File: src/rtl/read_tick_sequencer_pkg.sv
// Shared definitions for the read-clock paced memory read sequencer.
//   - FSM state encodings (2-bit) used by read_tick_sequencer.
//   - Upper limit on memory latency and the matching wait-counter width.
package read_tick_sequencer_pkg;

    // Longest memory latency the block supports. One READ_CLK period is 64 system
    // cycles, so this limit keeps a read finished before the next tick.
    localparam int unsigned MaxMemLatency = 32;

    // Wide enough to hold MaxMemLatency - 1.
    localparam int unsigned CntWidth = $clog2(MaxMemLatency);

    localparam logic [1:0] IDLE  = 2'd0;
    localparam logic [1:0] ARMED = 2'd1;
    localparam logic [1:0] ISSUE = 2'd2;
    localparam logic [1:0] WAIT  = 2'd3;

endpackage

File: src/rtl/read_clk_edge_detect.sv
// Rising-edge detector for the divided read clock, which arrives as a plain data
// signal in the system clock domain.
//   clk_i      system clock
//   rst_i      asynchronous active-high reset
//   read_clk_i divided read clock, sampled as data
//   tick_o     one-cycle pulse per rising edge of read_clk_i
module read_clk_edge_detect (
    input  logic clk_i,
    input  logic rst_i,
    input  logic read_clk_i,
    output logic tick_o
);

    logic s1_q;
    logic s2_q;
    logic s3_q;

    // s1/s2 synchronise, s3 holds the previous value. All reset to 1 so a read
    // clock that is already high when reset drops does not produce a tick; it
    // has to be seen low first.
    always_ff @(posedge clk_i or posedge rst_i) begin
        if (rst_i) begin
            s1_q <= 1'b1;
            s2_q <= 1'b1;
            s3_q <= 1'b1;
        end else begin
            s1_q <= read_clk_i;
            s2_q <= s1_q;
            s3_q <= s2_q;
        end
    end

    assign tick_o = s2_q & ~s3_q;

endmodule

File: src/rtl/read_tick_sequencer.sv
// Turns the divided read clock into paced single-word memory reads.
// A request is latched in IDLE, waits for the next read-clock tick, issues a
// one-cycle read strobe, waits MEM_LATENCY cycles, then returns the word with a
// one-cycle valid pulse.
//   IN_50Mhz    system clock
//   RESET       asynchronous active-high reset
//   READ_CLK    divided read clock (treated as data)
//   REQ         read request, only accepted in IDLE
//   REQ_ADDR    request address, latched on acceptance
//   OVERRUN_CLR clears OVERRUN (loses to a simultaneous set)
//   MEM_DATA    memory read data
//   MEM_ADDR    latched address
//   MEM_RD      one-cycle read strobe
//   DATA_OUT    last captured word
//   DATA_VALID  one-cycle pulse with a new DATA_OUT
//   BUSY        high outside IDLE
//   TICK        one-cycle pulse per READ_CLK rising edge
//   OVERRUN     sticky flag: request arrived while busy and was dropped
module read_tick_sequencer
    import read_tick_sequencer_pkg::*;
#(
    parameter int unsigned ADDR_WIDTH  = 8,
    parameter int unsigned DATA_WIDTH  = 16,
    parameter int unsigned MEM_LATENCY = 2
) (
    input  logic                  IN_50Mhz,
    input  logic                  RESET,
    input  logic                  READ_CLK,
    input  logic                  REQ,
    input  logic [ADDR_WIDTH-1:0] REQ_ADDR,
    input  logic                  OVERRUN_CLR,
    input  logic [DATA_WIDTH-1:0] MEM_DATA,
    output logic [ADDR_WIDTH-1:0] MEM_ADDR,
    output logic                  MEM_RD,
    output logic [DATA_WIDTH-1:0] DATA_OUT,
    output logic                  DATA_VALID,
    output logic                  BUSY,
    output logic                  TICK,
    output logic                  OVERRUN
);

    logic [1:0]            state_q, state_d;
    logic [ADDR_WIDTH-1:0] addr_q, addr_d;
    logic [DATA_WIDTH-1:0] data_q, data_d;
    logic [CntWidth-1:0]   cnt_q, cnt_d;
    logic                  valid_q, valid_d;
    logic                  overrun_q, overrun_d;
    logic                  tick;
    logic                  busy;

    read_clk_edge_detect u_edge (
        .clk_i      (IN_50Mhz),
        .rst_i      (RESET),
        .read_clk_i (READ_CLK),
        .tick_o     (tick)
    );

    assign busy = (state_q != IDLE);

    always_comb begin
        state_d = state_q;
        addr_d  = addr_q;
        data_d  = data_q;
        cnt_d   = cnt_q;
        valid_d = 1'b0;
        case (state_q)
            IDLE: begin
                if (REQ) begin
                    addr_d  = REQ_ADDR;
                    state_d = ARMED;
                end
            end
            ARMED: begin
                // Only ticks sampled after acceptance count, since IDLE ignores them.
                if (tick) begin
                    state_d = ISSUE;
                end
            end
            ISSUE: begin
                // Strobe is sampled by memory at the edge leaving ISSUE, so the
                // counter starts one short of the full latency.
                cnt_d   = CntWidth'(MEM_LATENCY - 1);
                state_d = WAIT;
            end
            WAIT: begin
                if (cnt_q == '0) begin
                    data_d  = MEM_DATA;
                    valid_d = 1'b1;
                    state_d = IDLE;
                end else begin
                    cnt_d = cnt_q - CntWidth'(1);
                end
            end
            default: state_d = IDLE;
        endcase
    end

    // Set wins over clear so a back-to-back overrun is never lost.
    always_comb begin
        overrun_d = overrun_q;
        if (REQ && busy) begin
            overrun_d = 1'b1;
        end else if (OVERRUN_CLR) begin
            overrun_d = 1'b0;
        end
    end

    always_ff @(posedge IN_50Mhz or posedge RESET) begin
        if (RESET) begin
            state_q   <= IDLE;
            addr_q    <= '0;
            data_q    <= '0;
            cnt_q     <= '0;
            valid_q   <= 1'b0;
            overrun_q <= 1'b0;
        end else begin
            state_q   <= state_d;
            addr_q    <= addr_d;
            data_q    <= data_d;
            cnt_q     <= cnt_d;
            valid_q   <= valid_d;
            overrun_q <= overrun_d;
        end
    end

    assign MEM_ADDR   = addr_q;
    assign MEM_RD     = (state_q == ISSUE);
    assign DATA_OUT   = data_q;
    assign DATA_VALID = valid_q;
    assign BUSY       = busy;
    assign TICK       = tick;
    assign OVERRUN    = overrun_q;

endmodule

File: config.mk
export PLATFORM = asap7
export DESIGN_NAME = read_tick_sequencer
export DESIGN_NICKNAME = d
export VERILOG_FILES = /design/src/rtl/read_tick_sequencer_pkg.sv /design/src/rtl/read_clk_edge_detect.sv /design/src/rtl/read_tick_sequencer.sv
export SDC_FILE = /design/constraint.sdc
export NUM_CORES = 1
export LEC_CHECK = 0
export ABC_CLOCK_PERIOD_IN_PS = 390
export BUFFER_PORTS_ARGS = -buffer_cell BUFx2_ASAP7_75t_R
export CORE_MARGIN = 2
export CORE_UTILIZATION = 30
export CORNER = WC
export CTS_CLUSTER_DIAMETER = 30
export DETAILED_ROUTE_END_ITERATION = 7
export PLACE_DENSITY_LB_ADDON = 0.15
export SLEW_MARGIN = 20
export SYNTH_ARGS = -nofsm -noshare
export SYNTH_HDL_FRONTEND = slang
export SYNTH_SLANG_ARGS = --single-unit
File: constraint.sdc
# times in ps, capacitances in fF
create_clock -name IN_50Mhz -period 390 [get_ports IN_50Mhz]
set_input_delay 78 -clock IN_50Mhz [delete_from_list [all_inputs] [get_ports IN_50Mhz]]
set_output_delay 78 -clock IN_50Mhz [all_outputs]
set_load 1 [all_outputs]
# After elaboration in Yosys (flattened, before gate mapping)
# Index checks and enable logic that the tools add are counted.
# word_totals
elab_cells	39
output_inout_bits	29
register_bits	36
inputBits	29
# op_classes
eq_ne	7
add_sub_neg	1
reduce_logical	10
bitwise	2
n_mux	10
# ops
operator	n
5-bit case mux with 2 select lines	1
2-bit != test, second input constant	4
2-bit case mux with 4 select lines	1
2-bit two-way mux	3
2-bit AND reduction	3
2-bit nonzero test	3
5-bit logical NOT	1
5-bit two-way mux	1
5-bit by 1-bit subtractor with 5-bit output, second input constant	1
2-bit == test, second input constant	2
1-bit two-way mux	4
3-bit AND reduction	1
2-bit by 1-bit == test with 1-bit output, second input constant	1
2-bit logical NOT	1
1-bit AND	1
1-bit logical AND	1
1-bit NOT	1

# Logic depth before layout (Yosys ltp)
# Gate-level depths: netlist of run 1.
# depth
depth_word	4
depth_mapped	5
mapped_depth_nobuf	3

# Modules after synthesis
# From an unflattened synthesis of run 1, not the netlist that was laid out.
# unflattened
hier_cells	165
area_unflattened_um2	24.757
# modules_own_cells
module	area_each_um2	cells_each	instances
read_tick_sequencer	23.255	157	1
read_clk_edge_detect	1.502	8	1

# Worst setup path after synthesis of run 1
# No wires, ideal clock.
# synth_path
path_type	register -> register
from	register cnt_q[3]
to	register data_q[8], in the netlist DATA_OUT[8]
t_arrival_ps	301.6
setup_time_ps	34.2
slack_ps	54.1
path_stages_with_launch	5
required_time_ps	355.8
period_less_slack_ps	335.9
path_cell_list	DFFASRHQNx1 AND5x2 BUFx3 AO21x1 OA21x2
# synth_via
elab_chain_cells	2
# synth_rtl
element	line_no	rtl
from (decl)	read_tick_sequencer.sv:45	logic [CntWidth-1:0] cnt_q, cnt_d;
from (signal assigned)	read_tick_sequencer.sv:120	cnt_q <= cnt_d;
5-bit logical NOT	read_tick_sequencer.sv:86	if (cnt_q == '0) begin
2-bit AND reduction (no source line)	n/a	
to (signal assigned)	read_tick_sequencer.sv:119	data_q <= data_d;
to (decl)	read_tick_sequencer.sv:44	logic [DATA_WIDTH-1:0] data_q, data_d;
# Every way passes these cells.
# A chain may end at the register's enable or synchronous reset.

# Worst setup path after layout of run 1
# layout_path
from	register state_q[1]
to	output MEM_RD
# layout_via
elab_chain_cells	1
# layout_rtl
element	line_no	rtl
from (decl)	read_tick_sequencer.sv:42	logic [1:0] state_q, state_d;
from (signal assigned)	read_tick_sequencer.sv:117	state_q <= state_d;
2-bit == test	read_tick_sequencer.sv:127	assign MEM_RD = (state_q == ISSUE);
to (decl)	read_tick_sequencer.sv:34	output logic MEM_RD,
# Every way passes these cells.

==> results of run 1 <==
metrics by stage:
stage | std cells | hold WS, ps | utilization, % | area (sq um) | setup WS [ps]
final | 329 | 13.36 | 42.31 | 32.57 | 18.36
after global routing | 329 | 10.81 | 42.31 | 32.57 | 1.874
after CTS | 328 | 13.52 | 42.08 | 32.40 | 0.2001
after detailed placement | 317 | 68.32 | 40.85 | 31.45 | 47.09
after global placement | 317 | 67.26 | 40.85 | 31.45 | 43.99
after floorplan | 196 | 59.14 | - | 25.81 | 54.13
state kept, by name, indices dropped and copies added (netlist names):
| register | flops |
|---|---|
| cnt_q | 5 |
| u_edge.s1_q | 1 |
| state_q | 2 |
| DATA_OUT | 16 |
| MEM_ADDR | 8 |
| OVERRUN | 1 |
| u_edge.s2_q | 1 |
| u_edge.s3_q | 1 |
| DATA_VALID | 1 |
repair_timing:
item                                   in CTS  in global routing
resized for setup                           1                  4
pin swaps                                   0                  0
setup buffers                               3                  1
hold buffers                                1                  0
setup endpoints to repair                   2                  1
endpoints found under the hold margin       1                  0
layout make-up:
cell class | instances | area (sq um) | area share [%]
Timing Repair Buffer | 72 | 5.351 | 16.43
Multi-Input combinational cell | 77 | 7.844 | 24.08
Clock buffer | 7 | 0.6415 | 1.970
Tie cell | 36 | 1.575 | 4.834
Sequential cell | 36 | 13.65 | 41.90
Inverter | 37 | 1.648 | 5.058
Tap cell | 64 | 1.866 | 5.730
worst paths after layout:
path,startpoint,endpoint,depth (start not counted)
setup / recovery,state_q[1],MEM_RD,3
hold / removal,RESET,MEM_ADDR[4],2
setup reg to reg,state_q[0],DATA_OUT[9],5
hold reg to reg,u_edge.s1_q,u_edge.s2_q,1
max in group asynchronous,RESET,DATA_OUT[10],3
min in group IN_50Mhz,READ_CLK,u_edge.s1_q,2
metal layers:
| layer | track usage (%) | vias up |
|---|---|---|
| M1 | - | 674 |
| M2 | 8.278 | 874 |
| M3 | 6.673 | 107 |
| M4 | 3.070 | 35 |
| M5 | 1.706 | 0 |
| M6 | 0 | 0 |
| M7 | 0 | - |
layout by cell type (no fill, tap or decap), types with 2 or more instances in the layout:
| cell | Yosys | layout |
|---|---|---|
| OA211x2 | 3 | 3 |
| TIEHIx1 | 1 | 36 |
| BUFx3 | 1 | 7 |
| AND2x2 | 2 | 2 |
| NAND2x1 | 12 | 11 |
| AND3x1 | 2 | 2 |
| OR4x1 | 2 | 2 |
| AO21x1 | 18 | 18 |
| OR2x2 | 3 | 3 |
| INVx1 | 37 | 35 |
| BUFx2 | 3 | 71 |
| OA21x2 | 25 | 25 |
| INVx2 | 0 | 2 |
| NAND2x2 | 1 | 2 |
| DFFASRHQNx1 | 36 | 36 |
logic make-up (layout without fill, tap and decap cells):
kind of cell	after synthesis	in the layout	synth area share (%)
simple gates	27	27	11.53
flops	36	36	56.22
compound gates	50	50	20.54
other cells	1	36	0.1802
buf+inv	47	116	11.53
worst register-to-register path, stage delays in order, from the launching register on:
cell and delay [ps]:
DFFASRHQNx1 123, BUFx2 51, NOR2x2 22, BUFx3 53, AO21x1 44, OA21x2 31
power breakdown:
group	switching, mW	internal, mW	total, mW
registers	0.0162	0.134	0.151
clock network	0.0268	0.0206	0.0474
logic	0.0949	0.113	0.208
==> impl_metrics.json, run 1 <==
{
  "period_needed_ps": 371.6,
  "vias": 1690,
  "min_period_over_period_pct": 95.29,
  "clock-sinks": 36,
  "synthCells": 161,
  "synth.most_common_cell": "INVx1",
  "clock_skew_ps": 7.078,
  "coreArea_sq_um": 76.98,
  "drv_slew": 0,
  "m4_wirelength_microns": 77,
  "route.detailed.drc": 0,
  "tightest_slew_ps": 115.1,
  "power_uw": 405.8,
  "antenna_left": 0,
  "path_clk_slew_ps": 51,
  "synth_top_cell_by_area": "DFFASRHQNx1",
  "hp-class": "input port to async pin",
  "fin_setup_tns_ps": 0,
  "p_leak_nw": 282.0,
  "path_cells": "INVx2 > AND2x2 > BUFx3",
  "async_flop_share_pct": 100.0,
  "track_usage_pct": 3.960,
  "crit_path_max_incr_delay_ps": 115,
  "synth_seq_cells": 36,
  "fin_nets": 294,
  "outcome": "completed",
  "grt_pass1_wl_microns": 835,
  "vias_per_cell": 5.137,
  "hpwl_microns": 409.8,
  "cts_buffers": 5,
  "syn_area_sq_um": 24.28,
  "wirelength_microns": 528,
  "grt.overflow.total": 0,
  "drive_above_1_share_pct": 44.53,
  "fill_cells": 436,
  "top_layer_used": "M5",
  "synth_top_area_share_pct": 56.22,
  "diodes": 0,
  "clock.fmax_mhz": 2691,
  "first_pass_iters": 3,
  "boundaryPins": 58,
  "syn_area_per_cell_sq_um": 0.1508,
  "worst_ir_drop_vdd_mv": 2.231,
  "wl_m2_microns": 191,
  "powerDensity_nw_per_um2": 12460,
  "synth_area_leaders": "DFFASRHQNx1 (56%), OA21x2 (11%), INVx1 (6.7%)",
  "ys_warn_count": 1,
  "die_area_sq_um": 168.9,
  "startpoint_type": "flop",
  "cp-end-kind": "output port",
  "setup_viol_count_final": 0,
  "critPathKind": "flop to output port",
  "ys_types": 24,
  "synthToLayoutAreaGrowth_pct": 34.17,
  "core.rowCount": 32,
  "m3_length_microns": 220,
  "ys.flop_type": "DFFASRHQNx1",
  "seq_area_frac_synth_pct": 56.22,
  "cp_data_arrival_time_ps": 294,
  "rsz0062_at_grt": "no",
  "crit_buf_inv": 2,
  "cts-root-buf": "BUFx2",
  "max-cap-violations": 0,
  "regToRegSetupSlack_ps": 38,
  "cp_slowest_cell": "DFFASRHQNx1",
  "die_w_microns": 13.00,
  "clk_latency_ps": 76,
  "gp_congestion": 0.5462,
  "grt_max_degree": 22,
  "cp.required_ps": 312,
  "hold_viol_final": 0,
  "start_util_pct": 31.53,
  "dr.first_iter.drc_count": 53,
  "slew_headroom_pct": 64.04,
  "clk_path_buf_depth": 2,
  "post_drt_wl_per_cell_microns": 1.605,
  "port_buffers": 57,
  "die_h_microns": 13.00,
  "cts_tree": "built",
  "grt_pass1_vias": 1598,
  "path_max_fanout": 7,
  "cp_top_family": "flip-flops",
  "synth_common_cells": "INVx1 (37), DFFASRHQNx1 (36), OA21x2 (25)",
  "htreeDepth": 2
}
Note: power is estimated with default switching activity, not from simulation.
==> run 2, diff against run 1 <==
--- a/config.mk
+++ b/config.mk
@@ -13,6 +13,7 @@
 export CTS_CLUSTER_DIAMETER = 30
 export DETAILED_ROUTE_END_ITERATION = 7
 export PLACE_DENSITY_LB_ADDON = 0.15
+export SETUP_SLACK_MARGIN = 20.0
 export SLEW_MARGIN = 20
 export SYNTH_ARGS = -nofsm -noshare
 export SYNTH_HDL_FRONTEND = slang
==> impl_metrics.json, run 2 (synthesis gave the netlist of run 1 again) <==
{
  "die_area_sq_um": 168.9,
  "fill_cells": 441,
  "crit_buf_inv": 2,
  "cts_tree": "built",
  "cp_common_cell": "BUFx3",
  "cts_buffers": 5,
  "die_h_microns": 13.00,
  "crit_path_max_incr_delay_ps": 115,
  "clock-sinks": 36,
  "path_max_fanout": 3,
  "setup_ws_ps": 27.66,
  "path_cells": "BUFx3 > NAND2x2 > BUFx3",
  "grt.overflow.total": 0,
  "port_buffers": 57,
  "start_util_pct": 31.53,
  "cts-root-buf": "BUFx2",
  "largest_reg_flops": 16,
  "vias": 1717,
  "synthToLayoutAreaGrowth_pct": 35.01,
  "grt_pass1_vias": 1613,
  "drv_slew": 0,
  "rsz0062_at_grt": "yes",
  "m3_length_microns": 223,
  "hpwl_microns": 409.8,
  "grt_max_degree": 22,
  "final_common_cell": "BUFx2",
  "period_needed_ps": 362.3,
  "reg2regPathDepth": 5,
  "place_ws_ps": 47.09,
  "hp-class": "input port to async pin",
  "boundaryPins": 58,
  "gp_congestion": 0.5462,
  "post_drt_wl_per_cell_microns": 1.602,
  "drive_above_1_share_pct": 45.15,
  "cp.required_ps": 312,
  "utilization_pct": 42.58,
  "fin_area_sq_um": 32.78,
  "wirelength_microns": 532,
  "tightest_slew_ps": 114.9,
  "cp_top_family": "flip-flops",
  "diodes": 0,
  "cp-end-kind": "output port",
  "startpoint_type": "flop",
  "powerDensity_nw_per_um2": 12470,
  "cp_num_cells": 3,
  "max-cap-violations": 0,
  "place_inst": 317,
  "power_uw": 408.8,
  "first_pass_iters": 3,
  "core.rowCount": 32,
  "outcome": "completed",
  "die_w_microns": 13.00,
  "path_clk_slew_ps": 51,
  "clock.fmax_mhz": 2760,
  "worst_ir_drop_vdd_mv": 2.305,
  "vias_per_cell": 5.172,
  "final_cell_mix": "BUFx2 (75), DFFASRHQNx1 (36), TIEHIx1 (36)",
  "cp_slowest_cell": "DFFASRHQNx1",
  "m4_wirelength_microns": 76,
  "clock_skew_ps": 6.748,
  "htreeDepth": 2,
  "wl_m2_microns": 194,
  "critPathKind": "flop to output port",
  "hold_viol_final": 0,
  "clk_path_buf_depth": 2,
  "grt_pass1_wl_microns": 837,
  "track_usage_pct": 3.968,
  "fin_cells": 332,
  "route.detailed.drc": 0,
  "slew_headroom_pct": 64.09,
  "placed_cell_area_sq_um": 31.45,
  "min_period_over_period_pct": 92.91,
  "coreArea_sq_um": 76.98,
  "clk_latency_ps": 76,
  "whs_ps": 13.31,
  "fin_setup_tns_ps": 0,
  "cp_data_arrival_time_ps": 284,
  "fin_nets": 297,
  "antenna_left": 0,
  "setup_viol_count_final": 0,
  "p_leak_nw": 284.4,
  "dr.first_iter.drc_count": 45
}
[run 2: worst paths after layout]
path	start	to	slack (ps)
setup / recovery	state_q[1]	BUSY	28
hold reg to reg	u_edge.s1_q	u_edge.s2_q	67
min in group IN_50Mhz	READ_CLK	u_edge.s1_q	19
max in group asynchronous	RESET	DATA_OUT[10]	244
setup reg to reg	state_q[0]	DATA_OUT[0]	37
hold / removal	RESET	MEM_ADDR[4]	13
[run 2: worst reg2reg max path, stage by stage, from the launching register on]
cell	delay [ps]
DFFASRHQNx1	124
BUFx2	51
NOR2x2	22
BUFx3	53
AO21x1	44
OA21x2	31
[run 2: area by class of cell]
cell class	instances	area, sq um	area share, %
clock buffer	7	0.6415	1.957
inverter	37	1.648	5.027
multi-input combinational	77	7.844	23.93
sequential	36	13.65	41.64
tap	64	1.866	5.694
tie	36	1.575	4.804
timing repair buffer	75	5.555	16.95
[run 2: repair_timing]
action | CTS | global route
gates resized for setup | 4 | 0
setup buffers | 6 | 1
hold endpoints to repair | 1 | 0
endpoints found under the setup margin | 2 | 2
hold buffers | 1 | 0
gates cloned | 0 | 0
[run 2: metal layers]
| layer | vias up | global-route usage [%] | part of all wire (%) |
|---|---|---|---|
| M7 | - | 0 | 0 |
| M6 | 0 | 0 | 0 |
| M5 | 0 | 1.706 | 7.1 |
| M2 | 898 | 8.278 | 36 |
| M1 | 680 | - | - |
| M3 | 105 | 6.709 | 42 |
| M4 | 34 | 3.070 | 14 |
[run 2: report_power, final]
part           switching [mW]  leakage (nW)  internal [mW]
clock                  0.0269          9.90         0.0206
sequential             0.0163          91.5          0.134
combinational          0.0957           183          0.115
total                   0.139           284          0.270
